`src/rtl/uart_pkg.sv`:
```
// Shared UART definitions: default line settings, framing levels and receiver states.
package uart_pkg;

  localparam int unsigned DEFAULT_CLOCK_FREQ = 32'd100000000;
  localparam int unsigned DEFAULT_BAUD_RATE  = 32'd115200;

  localparam logic START_BIT = 1'b0;
  localparam logic STOP_BIT  = 1'b1;

  typedef enum logic [1:0] {
    IDLE  = 2'd0,
    START = 2'd1,
    DATA  = 2'd2,
    STOP  = 2'd3
  } rx_state_t;

endpackage

```
`src/rtl/uart_rx_if.sv`:
```
// Receiver pin bundle: serial line in; decoded byte, strobes and shift buffer out.
interface uart_rx_if;
  logic            RX;
  logic [7:0]      RX_DATA;
  logic            RX_VALID;
  logic            FRAME_ERR;
  logic            BUSY;
  logic [3:0][7:0] RXBUF_OUT;

  modport master (output RX, input RX_DATA, RX_VALID, FRAME_ERR, BUSY, RXBUF_OUT);
  modport slave  (input RX, output RX_DATA, RX_VALID, FRAME_ERR, BUSY, RXBUF_OUT);
endinterface

```
`src/rtl/uart_sync2.sv`:
```
// Two-flop synchronizer for the asynchronous serial line; resets to the idle level.
module uart_sync2
  import uart_pkg::*;
#(
  parameter logic RST_VAL = STOP_BIT
) (
  input  logic CLK,
  input  logic RESET,
  input  logic d,
  output logic q
);

  logic meta_r;
  logic q_r;

  // metastability filter chain
  always_ff @(posedge CLK) begin
    if (RESET) begin
      meta_r <= RST_VAL;
      q_r    <= RST_VAL;
    end else begin
      meta_r <= d;
      q_r    <= meta_r;
    end
  end

  assign q = q_r;

endmodule

```
`src/rtl/uart_rx.sv`:
```
// 8N1+ UART receiver: centre-samples each bit, strobes good bytes and keeps a 4-byte shift buffer.
module uart_rx
  import uart_pkg::*;
#(
  parameter int unsigned CLOCK_FREQ = DEFAULT_CLOCK_FREQ,
  parameter int unsigned BAUD_RATE  = DEFAULT_BAUD_RATE,
  parameter int unsigned BIT_TICKS  = CLOCK_FREQ / BAUD_RATE,
  parameter int unsigned HALF_TICKS = BIT_TICKS / 32'd2
) (
  input logic      CLK,
  input logic      RESET,
  uart_rx_if.slave bus
);

  localparam logic [15:0] BIT_LAST     = 16'(BIT_TICKS - 32'd1);
  localparam logic [15:0] HALF_LAST    = 16'(HALF_TICKS - 32'd1);
  localparam logic [3:0]  LAST_BIT_IDX = 4'd7;

  if (BIT_TICKS >= 32'd65536 || BIT_TICKS < 32'd4) begin : g_bad_ticks
    $error("uart_rx: BIT_TICKS must lie in [4, 65535]");
  end

  rx_state_t       state_r, state_s;
  logic [15:0]     cntr_r, cntr_s;
  logic [3:0]      bitcntr_r, bitcntr_s;
  logic [7:0]      shreg_r, shreg_s;
  logic            rx_sync_s, rx_prev_r;
  logic            good_s, bad_s;
  logic [7:0]      rx_data_r;
  logic            rx_valid_r, frame_err_r, busy_r;
  logic [3:0][7:0] rxbuf_r;

  uart_sync2 #(.RST_VAL(STOP_BIT)) u_sync (
    .CLK   (CLK),
    .RESET (RESET),
    .d     (bus.RX),
    .q     (rx_sync_s)
  );

  // FSM state and bit-timing counters
  always_ff @(posedge CLK) begin
    if (RESET) begin
      state_r   <= IDLE;
      cntr_r    <= 16'd0;
      bitcntr_r <= 4'd0;
      shreg_r   <= 8'd0;
    end else begin
      state_r   <= state_s;
      cntr_r    <= cntr_s;
      bitcntr_r <= bitcntr_s;
      shreg_r   <= shreg_s;
    end
  end

  // next-state, sample points and end-of-frame verdict
  always_comb begin
    state_s   = state_r;
    cntr_s    = cntr_r + 16'd1;
    bitcntr_s = bitcntr_r;
    shreg_s   = shreg_r;
    good_s    = 1'b0;
    bad_s     = 1'b0;
    case (state_r)
      IDLE: begin
        cntr_s    = 16'd0;
        bitcntr_s = 4'd0;
        if (rx_sync_s == START_BIT && rx_prev_r == STOP_BIT) begin
          state_s = START;
        end else begin
          state_s = IDLE;
        end
      end
      START: begin
        if (cntr_r == HALF_LAST) begin
          cntr_s = 16'd0;
          // a line already high again at mid-start was a glitch
          if (rx_sync_s == START_BIT) begin
            state_s = DATA;
          end else begin
            state_s = IDLE;
          end
        end else begin
          state_s = START;
        end
      end
      DATA: begin
        if (cntr_r == BIT_LAST) begin
          cntr_s    = 16'd0;
          shreg_s   = {rx_sync_s, shreg_r[7:1]};
          bitcntr_s = bitcntr_r + 4'd1;
          if (bitcntr_r == LAST_BIT_IDX) begin
            state_s = STOP;
          end else begin
            state_s = DATA;
          end
        end else begin
          state_s = DATA;
        end
      end
      STOP: begin
        if (cntr_r == BIT_LAST) begin
          cntr_s  = 16'd0;
          state_s = IDLE;
          if (rx_sync_s == STOP_BIT) begin
            good_s = 1'b1;
          end else begin
            bad_s = 1'b1;
          end
        end else begin
          state_s = STOP;
        end
      end
      default: begin
        state_s   = IDLE;
        cntr_s    = 16'd0;
        bitcntr_s = 4'd0;
      end
    endcase
  end

  // registered outputs, edge-detect history and receive buffer
  always_ff @(posedge CLK) begin
    if (RESET) begin
      rx_prev_r   <= STOP_BIT;
      rx_data_r   <= 8'd0;
      rx_valid_r  <= 1'b0;
      frame_err_r <= 1'b0;
      busy_r      <= 1'b0;
      rxbuf_r     <= 32'd0;
    end else begin
      rx_prev_r   <= rx_sync_s;
      rx_valid_r  <= good_s;
      frame_err_r <= bad_s;
      busy_r      <= (state_s != IDLE);
      if (good_s) begin
        rx_data_r <= shreg_r;
        rxbuf_r   <= {shreg_r, rxbuf_r[3:1]};
      end else begin
        rx_data_r <= rx_data_r;
        rxbuf_r   <= rxbuf_r;
      end
    end
  end

  assign bus.RX_DATA   = rx_data_r;
  assign bus.RX_VALID  = rx_valid_r;
  assign bus.FRAME_ERR = frame_err_r;
  assign bus.BUSY      = busy_r;
  assign bus.RXBUF_OUT = rxbuf_r;

endmodule

```
`src/flat_wrapper.sv`:
```
// flat-port wrapper written by rule: the top's interface ports become plain ports
module uart_rx_flat import uart_pkg::*;
#(
  parameter int unsigned CLOCK_FREQ = DEFAULT_CLOCK_FREQ,
  parameter int unsigned BAUD_RATE  = DEFAULT_BAUD_RATE,
  parameter int unsigned BIT_TICKS  = CLOCK_FREQ / BAUD_RATE,
  parameter int unsigned HALF_TICKS = BIT_TICKS / 32'd2
)
  (CLK, RESET, bus_RX, bus_RX_DATA, bus_RX_VALID, bus_FRAME_ERR, bus_BUSY, bus_RXBUF_OUT);
  uart_rx_if bus_i ();
  input logic CLK;
  input logic RESET;
  input wire logic [$bits(bus_i.RX)-1:0] bus_RX;
  output wire logic [$bits(bus_i.RX_DATA)-1:0] bus_RX_DATA;
  output wire logic [$bits(bus_i.RX_VALID)-1:0] bus_RX_VALID;
  output wire logic [$bits(bus_i.FRAME_ERR)-1:0] bus_FRAME_ERR;
  output wire logic [$bits(bus_i.BUSY)-1:0] bus_BUSY;
  output wire logic [$bits(bus_i.RXBUF_OUT)-1:0] bus_RXBUF_OUT;
  assign bus_i.RX = bus_RX;
  assign bus_RX_DATA = bus_i.RX_DATA;
  assign bus_RX_VALID = bus_i.RX_VALID;
  assign bus_FRAME_ERR = bus_i.FRAME_ERR;
  assign bus_BUSY = bus_i.BUSY;
  assign bus_RXBUF_OUT = bus_i.RXBUF_OUT;
  uart_rx #(.CLOCK_FREQ(CLOCK_FREQ), .BAUD_RATE(BAUD_RATE), .BIT_TICKS(BIT_TICKS), .HALF_TICKS(HALF_TICKS)) u_core (.CLK(CLK), .RESET(RESET), .bus(bus_i));
endmodule
```
`config.mk`:
```
export PLATFORM = asap7
export DESIGN_NAME = uart_rx_flat
export DESIGN_NICKNAME = d
export VERILOG_FILES = /design/src/rtl/uart_pkg.sv /design/src/rtl/uart_rx_if.sv /design/src/rtl/uart_sync2.sv /design/src/rtl/uart_rx.sv /design/src/flat_wrapper.sv
export SDC_FILE = /design/constraint.sdc
export NUM_CORES = 1
export LEC_CHECK = 0
export BUFFER_PORTS_ARGS = -buffer_cell BUFx2_ASAP7_75t_R
export CAP_MARGIN = 15
export CORE_MARGIN = 1
export CORE_UTILIZATION = 58
export CORNER = WC
export CTS_CLUSTER_SIZE = 14
export DETAILED_ROUTE_END_ITERATION = 7
export HOLD_SLACK_MARGIN = 15.0
export PLACE_DENSITY_LB_ADDON = 0.08
export SLEW_MARGIN = 20
export SYNTH_ARGS = -nofsm -noshare
export SYNTH_HDL_FRONTEND = slang
export SYNTH_SLANG_ARGS = --single-unit
```
`constraint.sdc`:
```
# times in ps, capacitances in fF
create_clock -name CLK -period 600 [get_ports CLK]
set_input_delay 0 -clock CLK [delete_from_list [all_inputs] [get_ports CLK]]
set_output_delay 0 -clock CLK [all_outputs]
set_load 2 [all_outputs]
```
==> key figures, run 1 <==
Status
  – Status: completed

Drt
  – Avg WL per Cell: about 1.5 µm
  – Vias: just under 3,000
  – Routed wl M3: ~330 µm
  – Post-route ant nets: 0
  – Final wirelength: 697 µm
  – DRT Pass-1 Iters: 4
  – M2 wire length: approximately 290 µm
  – Initial detailed-routing violation count: between 100 and 150
  – Max layer used: M5
  – # DRC: 0
  – M4 routed WL: approximately 50 µm
  – Vias/cell: roughly 6.2

Worst setup path
  – Reg2Reg Setup Slack: 64 ps
  – Kind of critical path: register to register
  – Worst Path Arrival: approximately 630 ps
  – CP endpoint kind: register
  – CP required: slightly below 700 ps
  – Critical Path Start Type: register
  – Worst Path Max Fanout: 10

Place
  – Post-DP Area: 47.6 µm²
  – Worst slack, placed: 77.5 ps
  – Hpwl dp: roughly 500 µm
  – RePlAce Congestion: approximately 0.52
  – PortBufs: 45

STA
  – Final WS setup: 64.3 ps
  – Final slew viol count: 0
  – Hold Violations, Final: 0
  – Relative slew slack: between 30% and 40%
  – Tightest Pin Transition: roughly 220 ps
  – Period minus WS final: about 540 ps
  – Worst Clk Skew: 9.42 ps
  – # setup viols final: 0
  – Final period util: 89.3%
  – Worst Hold Slack: between 15 and 20 ps
  – RSZ-0062 raised after global routing: no
  – Fmax: 1.87 GHz
  – Fin Setup TNS: 0 ps

Die
  – Core area: around 75 µm²
  – Initial Util: 59.2%
  – Die area: ~120 µm²
  – Die width: around 11 µm
  – Cell Rows: 32
  – Die Height: 10.8 µm
  – # IOs: between 40 and 50

Clocking
  – Post-CTS setup buffer count: 0
  – Reg clk slew, reported paths: between 50 and 60 ps
  – Clock latency of the later-clocked register in the worst-skew pair: around 95 ps
  – CTS root buf: BUFx2
  – Post-CTS Hold Fix Bufs: 6
  – Num CTS Buffers: 9
  – Max Root-Sink Buffers: 2
  – CTS tree: built
  – H-tree Lvls: 3
  – Post_cts resized: 0
  – Clk sinks: between 60 and 70

Finish
  – Area grow syn2layout: 12.3%
  – Final instance area: about 50 µm²
  – Final net count: between 300 and 400
  – Diode count: 0
  – Layout cell share with drive strength beyond 1: 32.8%

Global route
  – GR Overflow Total: 0
  – First-pass GRT wire length: about 1200 µm
  – Vias in the first global route: between 2,000 and 3,000
  – Pin count of the biggest net entering global routing: 45
  – Gr usage total: around 8%

Power and ir drop
  – Power per cell area: 3750 nW/µm²
  – Maximum vdd drop: approximately 0.0014 V
  – Leakage: approximately 710 nW

Flow run
  – Number of max-cap violations: 0

Yosys
  – Synthesis-stage register bit count: ~70
  – Mean Syn Cell Area: between 0.1 and 0.15 µm²
  – Synth async-reset ratio: 0%
  – Yosys warns: 1
  – Syn nets: 360
  – Sequential area share after synthesis: about 45%
  – Top_reg_cell synth: DFFHQNx1
  – Cell area after synthesis: 44.4 µm²
  – Unique masters post-synth: 25
  – Syn Inst Count: roughly 360

Worst hold path
  – Min-Delay Path Class: input pin to register
## critical path, cell delays in order (launching register included)
cell      delay, ps
DFFHQNx1        113
OR4x1            66
OR5x1            98
NOR2x1           52
AND4x1          107
BUFx5            75
OAI21x1          18
## stage by stage
step / std cells / utilization (%) / total power, mW
2_1_floorplan: 357 / - / 0.114
3_3_place_gp: 442 / 63.4 / 0.115
3_5_place_dp: 442 / 63.4 / 0.115
4_1_cts: 464 / 66.4 / 0.188
5_1_grt: 464 / 66.4 / 0.192
6_report: 464 / 66.4 / 0.187
## registers in the layout, summed over array words and instances, names as in the netlist
signal and flops:
u_core.bus.RXBUF_OUT 32, u_core.u_sync.meta_r 1, u_core.cntr_r 16, u_core.u_sync.q 1, u_core.shreg_r 8, u_core.state_r 2
u_core.bus.BUSY 1, u_core.bitcntr_r 4, u_core.rx_prev_r 1, u_core.bus.RX_VALID 1, u_core.bus.FRAME_ERR 1
## power by group
group | total [mW] | switching [mW] | internal [mW]
Combinational | 0.00500 | 0.00284 | 0.00165
Clock | 0.0764 | 0.0361 | 0.0402
Sequential | 0.106 | 0.000411 | 0.105
Total | 0.187 | 0.0394 | 0.147
## cells in the mapped netlist (5+ instances only)
| library cell | instances | area share (%) |
|---|---|---|
| BUFx2 | 27 | 4.4 |
| OA211x2 | 10 | 2.6 |
| OR3x1 | 19 | 3.7 |
| OAI21x1 | 19 | 5.0 |
| AND3x1 | 29 | 5.7 |
| OR4x1 | 5 | 1.1 |
| AND4x1 | 8 | 1.8 |
| AO21x1 | 12 | 2.4 |
| OR5x1 | 5 | 1.3 |
| OR2x2 | 34 | 6.7 |
| NOR2x1 | 18 | 3.5 |
| DFFHQNx1 | 68 | 45 |
| INVx1 | 55 | 5.4 |
| AND2x2 | 5 | 0.98 |
| NAND2x1 | 25 | 4.9 |
## cell type report
| cell class | count | area, µm² |
|---|---|---|
| fillers | 439 | 25.2 |
| multi-input cells | 201 | 19.5 |
| well taps | 64 | 1.87 |
| inverters | 55 | 2.41 |
| clock inverters | 1 | 0.0729 |
| repair buffers | 60 | 4.48 |
| flip-flops and latches | 68 | 19.8 |
| clock buffers | 15 | 1.76 |
## path summary, 6_finish.rpt
path	end	from	depth (start not counted)
min	u_core.bus.RXBUF_OUT[6]$_SDFFE_PP0P_	RESET	5
max reg2reg	u_core.bus.RXBUF_OUT[21]$_SDFFE_PP0P_	u_core.cntr_r[8]$_SDFF_PP0_	6
max	u_core.bus.RXBUF_OUT[21]$_SDFFE_PP0P_	u_core.cntr_r[8]$_SDFF_PP0_	6
min reg2reg	u_core.u_sync.q$_SDFF_PP1_	u_core.u_sync.meta_r$_SDFF_PP1_	1
## kinds of logic (layout without fill, tap and decap cells)
kind of cell / after synthesis / count (layout) / share of synthesized area, %
AO/OA/AOI/OAI: 49 / 49 / 12.7
XOR/XNOR: 2 / 2 / 0.722
buffers and inverters: 88 / 131 / 11.5
AND/OR/NAND/NOR: 150 / 150 / 30.4
flip-flops: 68 / 68 / 44.6
## routing by layer
layer / GRT usage [%] / vias up
M1: - / 1220
M2: 18.2 / 1505
M3: 14.6 / 122
M4: 2.47 / 39
M5: 3.73 / 0
M6: 0 / 0
M7: 0 / -
## layout by cell type, fill, tap and decap left out
cell type	n
DFFHQNx1	68
BUFx2	66
INVx1	55
OR2x2	34
AND3x1	29
NAND2x1	25
OAI21x1	19
OR3x1	19
NOR2x1	18
AO21x1	12
OA211x2	10
AND4x1	8
OR4x1	5
OR5x1	5
AND2x2	5
BUFx4f	4
AOI21x1	2
XOR2x2	2
AND5x1	2
OA21x2	2
BUFx5	2
AO31x2	1
OAI22x1	1
OA31x2	1
AOI211x1	1
BUFx10	1
INVx3	1
BUFx24	1
BUFx3	1
Power figures use the tool's default switching activity.
==> run 2, diff against run 1 <==
--- a/config.mk
+++ b/config.mk
@@ -5,6 +5,7 @@
 export SDC_FILE = /design/constraint.sdc
 export NUM_CORES = 1
 export LEC_CHECK = 0
+export ABC_AREA = 1
 export BUFFER_PORTS_ARGS = -buffer_cell BUFx2_ASAP7_75t_R
 export CAP_MARGIN = 15
 export CORE_MARGIN = 1
==> run 2 against run 1 <==
Against the previous run:
- hold slack improved by 17 ps
- area after synthesis increased by 9.6%
- final cell count grew 7.3%
- flip-flop and latch count unchanged
- register-to-register slack gained 49 ps
- worst setup slack improved by 49 ps
- die area grew 7.8%
- final area rose by 9.6%
==> key figures, run 2 <==
Worst setup path
  – Worst Path Max Fanout: 19 (was 10)
  – CP endpoint kind: register (unchanged)
  – Kind of critical path: register to register (unchanged)
  – Worst stage delay on the critical path: 119 ps (was 113 ps)
  – CP bufs+invs: 2 (was 1)
  – Worst Path Arrival: 558 ps (was 626 ps)
  – Crit path max-delay family: simple AND/OR/NAND/NOR gates (unchanged)
  – Critical-path top delay cell: DFFHQNx1 (unchanged)
  – Most numerous cell on the critical path: NOR2x2
  – Crit path cell chain: NOR2x2 > INVx4 > NOR2x2 > NAND2x2 > NOR2x2 > NAND2x2 > NOR2x2 > BUFx6f > OAI21x1 > NOR2x1 (was OR4x1 > OR5x1 > NOR2x1 > AND4x1 > BUFx5 > OAI21x1)
  – CP required: 671 ps (was 690 ps)
  – Critical Path Start Type: register (unchanged)

Die
  – Die area: 125 µm² (was 116 µm²)
  – Core area: 81.3 µm² (was 75.1 µm²)
  – Initial Util: 59.9% (was 59.2%)
  – # IOs: 46 (unchanged)
  – Cell Rows: 33 (was 32)
  – Die Height: 11.2 µm (was 10.8 µm)
  – Die width: 11.2 µm (was 10.8 µm)

Finish
  – Number of flip-flops in the largest register: 32 (unchanged)
  – Final net count: 430 (was 398)
  – Most frequent cells in the layout: DFFHQNx1 (68), BUFx2 (65), NOR2x1 (57) (was DFFHQNx1 (68), BUFx2 (66), INVx1 (55))
  – Layout cell share with drive strength beyond 1: 27.1% (was 32.8%)
  – Fillers: 466 (was 439)
  – Finished Core Util: 67.2% (was 66.4%)
  – Area grow syn2layout: 12.2% (was 12.3%)
  – Commonest non-fill, non-tap cell in the layout: DFFHQNx1 (unchanged)
  – Final instance area: 54.7 µm² (was 49.9 µm²)
  – Diode count: 0 (unchanged)

Power and ir drop
  – Psw: 0.0433 mW (was 0.0394 mW)
  – Maximum vdd drop: 0.00120 V (was 0.00142 V)
  – Combinational fraction of design power: 4.0% (was 2.7%)
  – Power Internal: 0.135 mW (was 0.147 mW)
  – Leakage: 718 nW (was 711 nW)
  – Sw frac: 24.2% (was 21.0%)
  – Power, Total: 0.179 mW (was 0.187 mW)
  – Share of power burned in registers: 59.0% (was 56.5%)
  – Clock power frac: 37.0% (was 40.8%)
  – Power per cell area: 3280 nW/µm² (was 3750 nW/µm²)

Clocking
  – Post-CTS setup buffer count: 0 (unchanged)
  – Post-CTS Hold Fix Bufs: 9 (was 6)
  – Reg clk slew, reported paths: 53 ps (was 52 ps)
  – Clk sinks: 68 (unchanged)
  – CTS root buf: BUFx2 (unchanged)
  – Clock latency of the later-clocked register in the worst-skew pair: 97 ps (was 95 ps)
  – Max Root-Sink Buffers: 2 (unchanged)
  – H-tree Lvls: 3 (unchanged)
  – CTS tree: built (unchanged)
  – Post_cts resized: 0 (unchanged)
  – Num CTS Buffers: 9 (unchanged)

Yosys
  – Yosys warns: 1 (unchanged)
  – Unique masters post-synth: 26 (was 25)
  – Mean Syn Cell Area: 0.128 µm² (was 0.124 µm²)
  – Cell area after synthesis: 48.7 µm² (was 44.4 µm²)
  – Syn Inst Count: 380 (was 357)
  – Top_reg_cell synth: DFFHQNx1 (unchanged)
  – Count leader, synth: DFFHQNx1 (unchanged)
  – Post-synthesis compound-gate area fraction: 15.8% (was 12.7%)
  – Synth async-reset ratio: 0% (unchanged)
  – Leading area contributor after synthesis: DFFHQNx1 (unchanged)
  – Synthesis-stage register bit count: 68 (unchanged)
  – Syn nets: 383 (was 360)
  – XOR/XNOR share of the synthesized area: 2.96% (was 0.722%)
  – Adder-cell share of the synthesized area: 0% (unchanged)
  – Yosys top cell area share: 40.7% (was 44.6%)
  – Synth area leaders: DFFHQNx1 (41%), NOR2x1 (10%), OAI21x1 (9.3%) (was DFFHQNx1 (45%), OR2x2 (6.7%), AND3x1 (5.7%))
  – Simple-Gate Fraction of Synth Area: 31.1% (was 30.4%)
  – Sequential area share after synthesis: 40.7% (was 44.6%)
  – Synth top cells by count: DFFHQNx1 (68), NOR2x1 (57), INVx1 (55) (was DFFHQNx1 (68), INVx1 (55), OR2x2 (34))
  – Largest family of logic cells by synthesized area: simple AND/OR/NAND/NOR gates (unchanged)

STA
  – Tightest Pin Transition: 243 ps (was 221 ps)
  – Hold Violations, Final: 0 (unchanged)
  – Final period util: 81.2% (was 89.3%)
  – RSZ-0062 raised after global routing: no (unchanged)
  – Fin Setup TNS: 0 ps (unchanged)
  – Worst Hold Slack: 34.9 ps (was 18.2 ps)
  – Worst Clk Skew: 10.6 ps (was 9.42 ps)
  – Final slew viol count: 0 (unchanged)
  – # setup viols final: 0 (unchanged)
  – Period minus WS final: 487 ps (was 536 ps)
  – Fmax: 2.05 GHz (was 1.87 GHz)
  – Relative slew slack: 24.2% (was 31.0%)

Place
  – Hpwl dp: 533 µm (was 498 µm)
  – PortBufs: 45 (unchanged)
  – Post-DP Area: 52.5 µm² (was 47.6 µm²)
  – RePlAce Congestion: 0.510 (was 0.522)

Global route
  – Pin count of the biggest net entering global routing: 35 (was 45)
  – GR Overflow Total: 0 (unchanged)
  – Vias in the first global route: 2,861 (was 2,713)
  – Gr usage total: 7.62% (was 7.91%)
  – First-pass GRT wire length: 1230 µm (was 1180 µm)

Drt
  – Routed wl M3: 339 µm (was 325 µm)
  – M2 wire length: 306 µm (was 289 µm)
  – Post-route ant nets: 0 (unchanged)
  – # DRC: 0 (unchanged)
  – Vias/cell: 5.94 (was 6.22)
  – DRT Pass-1 Iters: 4 (unchanged)
  – Avg WL per Cell: 1.45 µm (was 1.50 µm)
  – M4 routed WL: 47 µm (was 50 µm)
  – Initial detailed-routing violation count: 50 (was 106)
  – Max layer used: M5 (unchanged)
  – Final wirelength: 722 µm (was 697 µm)
  – Vias: 2,960 (was 2,886)

Status
  – Status: completed (unchanged)

Worst hold path
  – Min-Delay Path Class: input pin to register (unchanged)

Flow run
  – Number of max-cap violations: 0 (unchanged)
run 2: cell types whose count changed in the layout (fill, tap and decap cells not counted), sizes merged, moves of 4 or more:
cell   delta
INV       +7
XOR2      +5
OR5       -5
OAI21    +20
OR3      -17
NOR2     +52
OA211    -10
OR2      -32
BUF       -4
AND3      +9
AND4      -8
AOI21    +14
NOR3      +5
run 2: final cells by class:
| type | count | area [µm²] | area share (%) |
|---|---|---|---|
| Multi-Input combinational cell | 230 | 24.3 | 44.4 |
| Tap cell | 66 | 1.92 | 3.52 |
| Clock buffer | 12 | 1.18 | 2.16 |
| Inverter | 59 | 2.70 | 4.93 |
| Timing Repair Buffer | 59 | 4.40 | 8.06 |
| Sequential cell | 68 | 19.8 | 36.3 |
| Clock inverter | 4 | 0.350 | 0.640 |
run 2: metrics by stage:
step	worst slack, ps	cells
floorplan	182	380
global placement	128	473
detailed placement	120	473
CTS	109	498
global route	89.6	498
finish	113	498
run 2: power by group through the flow:
stage / clock network, mW / registers [mW] / logic (mW)
after CTS: 0.0672 / 0.106 / 0.00717
after detailed placement: 0 / 0.110 / 0.00647
after global placement: 0 / 0.110 / 0.00644
after floorplan: 0 / 0.110 / 0.00604
after global routing: 0.0705 / 0.106 / 0.00752
final: 0.0664 / 0.106 / 0.00713
run 2: worst paths after layout:
check                                       start                                    end  slack, ps  cells past startpoint
setup reg to reg      u_core.cntr_r[8]$_SDFF_PP0_  u_core.bus.RXBUF_OUT[26]$_SDFFE_PP0P_        113                     10
setup / recovery      u_core.cntr_r[8]$_SDFF_PP0_  u_core.bus.RXBUF_OUT[26]$_SDFFE_PP0P_        113                     10
hold / removal                              RESET       u_core.bitcntr_r[2]$_SDFFE_PP0P_         35                      6
hold reg to reg   u_core.u_sync.meta_r$_SDFF_PP1_             u_core.u_sync.q$_SDFF_PP1_         61                      1
run 2: worst reg2reg max path, stage by stage, from the launching register on:
cell and delay (ps):
DFFHQNx1 119, NOR2x2 38, INVx4 20, NOR2x2 19, NAND2x2 19, NOR2x2 32
NAND2x2 26, NOR2x2 76, BUFx6f 71, OAI21x1 23, NOR2x1 21
run 2: cell families after synthesis:
kind of cell              count (synthesis)
buffers and inverters                    82
and+or+nand+nor                         152
DFF                                      68
AOI/OAI and AO/OA                        69
xor gates and xnor gates                  9
run 2: metal layers:
layer | track usage [%] | up-vias
M1 | - | 1273
M2 | 17.6 | 1550
M3 | 14.1 | 101
M4 | 2.37 | 36
M5 | 3.34 | 0
M6 | 0 | 0
M7 | 0 | -
==> run 3, diff against run 2 <==
==> constraint.sdc (replaced) <==
# times in ps, capacitances in fF
create_clock -name CLK -period 490 [get_ports CLK]
set_input_delay 0 -clock CLK [delete_from_list [all_inputs] [get_ports CLK]]
set_output_delay 0 -clock CLK [all_outputs]
set_load 2 [all_outputs]
==> run 3 against run 2 <==
Against the previous run:
- hold slack gained 2.1 ps
- worst setup slack lost 70 ps
- flip-flop and latch count is the same
- combinational power grew 23%
- non-clock buffer count grew 1
- power grew 38%
- global-route usage grew 0.14 points
- sequential power grew 22%
- die area is the same
- register-to-register slack lost 70 ps
- critical path depth shrank 1
- largest power group unchanged
==> key figures, run 3 (synthesis results as in run 2) <==
Status
  – Status: completed (unchanged)

Global route
  – M3 global-route usage: 14.5% (was 14.1%)
  – GR Overflow Total: 0 (unchanged)
  – M4 usage in global routing: 2.34% (was 2.37%)
  – Busiest grt layer: M2 (unchanged)
  – Gr usage total: 7.75% (was 7.62%)
  – Vias in the first global route: 2,846 (was 2,861)
  – First-pass GRT wire length: 1250 µm (was 1230 µm)
  – Pin count of the biggest net entering global routing: 34 (was 35)
  – M2 usage: 17.7% (was 17.6%)

Finish
  – Final net count: 431 (was 430)
  – Most frequent cells in the layout: DFFHQNx1 (68), BUFx2 (65), NOR2x1 (57) (unchanged)
  – Fillers: 443 (was 466)
  – Number of flip-flops in the largest register: 32 (unchanged)
  – Area grow syn2layout: 13.9% (was 12.2%)
  – Commonest non-fill, non-tap cell in the layout: DFFHQNx1 (unchanged)
  – Diode count: 0 (unchanged)
  – Multi-input gate area: 24.3 µm² (unchanged)
  – Layout cell share with drive strength beyond 1: 27.3% (was 27.1%)
  – Seq. cell area: 19.8 µm² (unchanged)

Worst setup path
  – Worst Path Arrival: 516 ps (was 558 ps)
  – Crit path to: u_core.cntr_r[1]$_SDFF_PP0_ (was u_core.bus.RXBUF_OUT[26]$_SDFFE_PP0P_)
  – Reg2Reg Setup Slack: 42 ps (was 113 ps)
  – Critical Path Start Type: register (unchanged)
  – Worst Path Max Fanout: 16 (was 19)
  – Crit path from: u_core.cntr_r[8]$_SDFF_PP0_ (unchanged)
  – CP endpoint kind: register (unchanged)
  – CP required: 559 ps (was 671 ps)
  – Reg2Reg Depth: 9 (was 10)
  – Worst r2r src: u_core.cntr_r[8]$_SDFF_PP0_ (unchanged)
  – Worst R2R End: u_core.cntr_r[1]$_SDFF_PP0_ (was u_core.bus.RXBUF_OUT[26]$_SDFFE_PP0P_)
  – Kind of critical path: register to register (unchanged)

Die
  – Die width: 11.2 µm (unchanged)
  – Die Height: 11.2 µm (unchanged)
  – Initial Util: 59.9% (unchanged)
  – # IOs: 46 (unchanged)
  – Cell Rows: 33 (unchanged)
  – Die area: 125 µm² (unchanged)
  – Core area: 81.3 µm² (unchanged)

STA
  – Hold Violations, Final: 0 (unchanged)
  – Worst Clk Skew: 8.72 ps (was 10.6 ps)
  – Fin Setup TNS: 0 ps (unchanged)
  – RSZ-0062 raised after global routing: no (unchanged)
  – Final period util: 91.3% (was 81.2%)
  – Relative slew slack: 46.2% (was 24.2%)
  – # setup viols final: 0 (unchanged)
  – Final WS setup: 42.5 ps (was 113 ps)
  – Tightest Pin Transition: 172 ps (was 243 ps)
  – Fmax: 2.23 GHz (was 2.05 GHz)
  – Final slew viol count: 0 (unchanged)
  – Period minus WS final: 448 ps (was 487 ps)

Clocking
  – Post-CTS setup buffer count: 0 (unchanged)
  – Clk sinks: 68 (unchanged)
  – CTS tree: built (unchanged)
  – Max Root-Sink Buffers: 2 (unchanged)
  – Num CTS Buffers: 9 (unchanged)
  – Post_cts resized: 0 (unchanged)
  – H-tree Lvls: 3 (unchanged)
  – Clock latency of the later-clocked register in the worst-skew pair: 97 ps (about the same)
  – Reg clk slew, reported paths: 54 ps (was 53 ps)
  – CTS root buf: BUFx2 (unchanged)

Drt
  – Avg WL per Cell: 1.45 µm (about the same)
  – Vias/cell: 5.97 (was 5.94)
  – Vias: 2,979 (was 2,960)
  – DRT Pass-1 Iters: 2 (was 4)
  – Initial detailed-routing violation count: 95 (was 50)
  – # DRC: 0 (unchanged)
  – Post-route ant nets: 0 (unchanged)
  – Final wirelength: 723 µm (was 722 µm)

Power and ir drop
  – Power per cell area: 4450 nW/µm² (was 3280 nW/µm²)
  – Maximum vdd drop: 0.00171 V (was 0.00120 V)
  – Leakage: 742 nW (was 718 nW)

Place
  – Worst slack, placed: 54.8 ps (was 120 ps)
  – PortBufs: 45 (unchanged)
  – Hpwl dp: 524 µm (was 533 µm)
  – RePlAce Congestion: 0.565 (was 0.510)

Flow run
  – Number of max-cap violations: 0 (unchanged)

Worst hold path
  – Min-Delay Path Class: input pin to register (unchanged)
  – Worst hold stages: 7 (was 6)
-- run 3: layout make-up --
class | count | share of cell area [%]
repair buffers | 60 | 8.28
inverters | 59 | 4.86
flip-flops and latches | 68 | 35.7
clock buffers | 16 | 3.89
multi-input cells | 230 | 43.8
well taps | 66 | 3.47
-- run 3: how the worst min path moves through the flow --
stage                start                                     to
finish               RESET  u_core.bus.RXBUF_OUT[30]$_SDFFE_PP0P_
global route        bus_RX        u_core.u_sync.meta_r$_SDFF_PP1_
CTS                  RESET   u_core.bus.RXBUF_OUT[9]$_SDFFE_PP0P_
detailed placement  bus_RX        u_core.u_sync.meta_r$_SDFF_PP1_
global placement    bus_RX        u_core.u_sync.meta_r$_SDFF_PP1_
floorplan            RESET       u_core.bitcntr_r[0]$_SDFFE_PP0P_
-- run 3: through the flow --
| step | total power, mW | utilization, % | instances | instance area, µm² | hold slack [ps] |
|---|---|---|---|---|---|
| after global routing | 0.253 | 68.2 | 499 | 55.5 | 28.8 |
| after detailed placement | 0.143 | 64.8 | 474 | 52.7 | 41.5 |
| after global placement | 0.143 | 64.8 | 474 | 52.7 | 41.4 |
| after floorplan | 0.142 | - | 380 | 48.7 | 13.2 |
| final | 0.247 | 68.2 | 499 | 55.5 | 37.0 |
| after CTS | 0.248 | 68.2 | 499 | 55.5 | 33.4 |
-- run 3: worst max-delay path: stages (launching register included) --
cell,delay (ps)
DFFHQNx1,119
NOR2x2,44
INVx4,22
NOR2x2,18
NAND2x2,27
NOR2x2,32
NOR2x2,24
OAI21x1,17
BUFx3,78
AOI21x1,33
-- run 3: what timing repair did --
action	CTS	global route
hold buffers	9	0
endpoints found under the setup margin	0	0
endpoints found under the hold margin	27	0
-- run 3: where the power goes --
part / switching, mW / internal (mW)
registers: 0.000428 / 0.129
logic: 0.00573 / 0.00250
clock network: 0.0453 / 0.0631
total: 0.0515 / 0.194
-- run 3: per-layer routing --
metal / wire, µm / vias to the layer above
M7: 0 / -
M6: 0 / 0
M5: 31 / 0
M4: 48 / 39
M3: 344 / 109
M2: 298 / 1556
M1: - / 1275
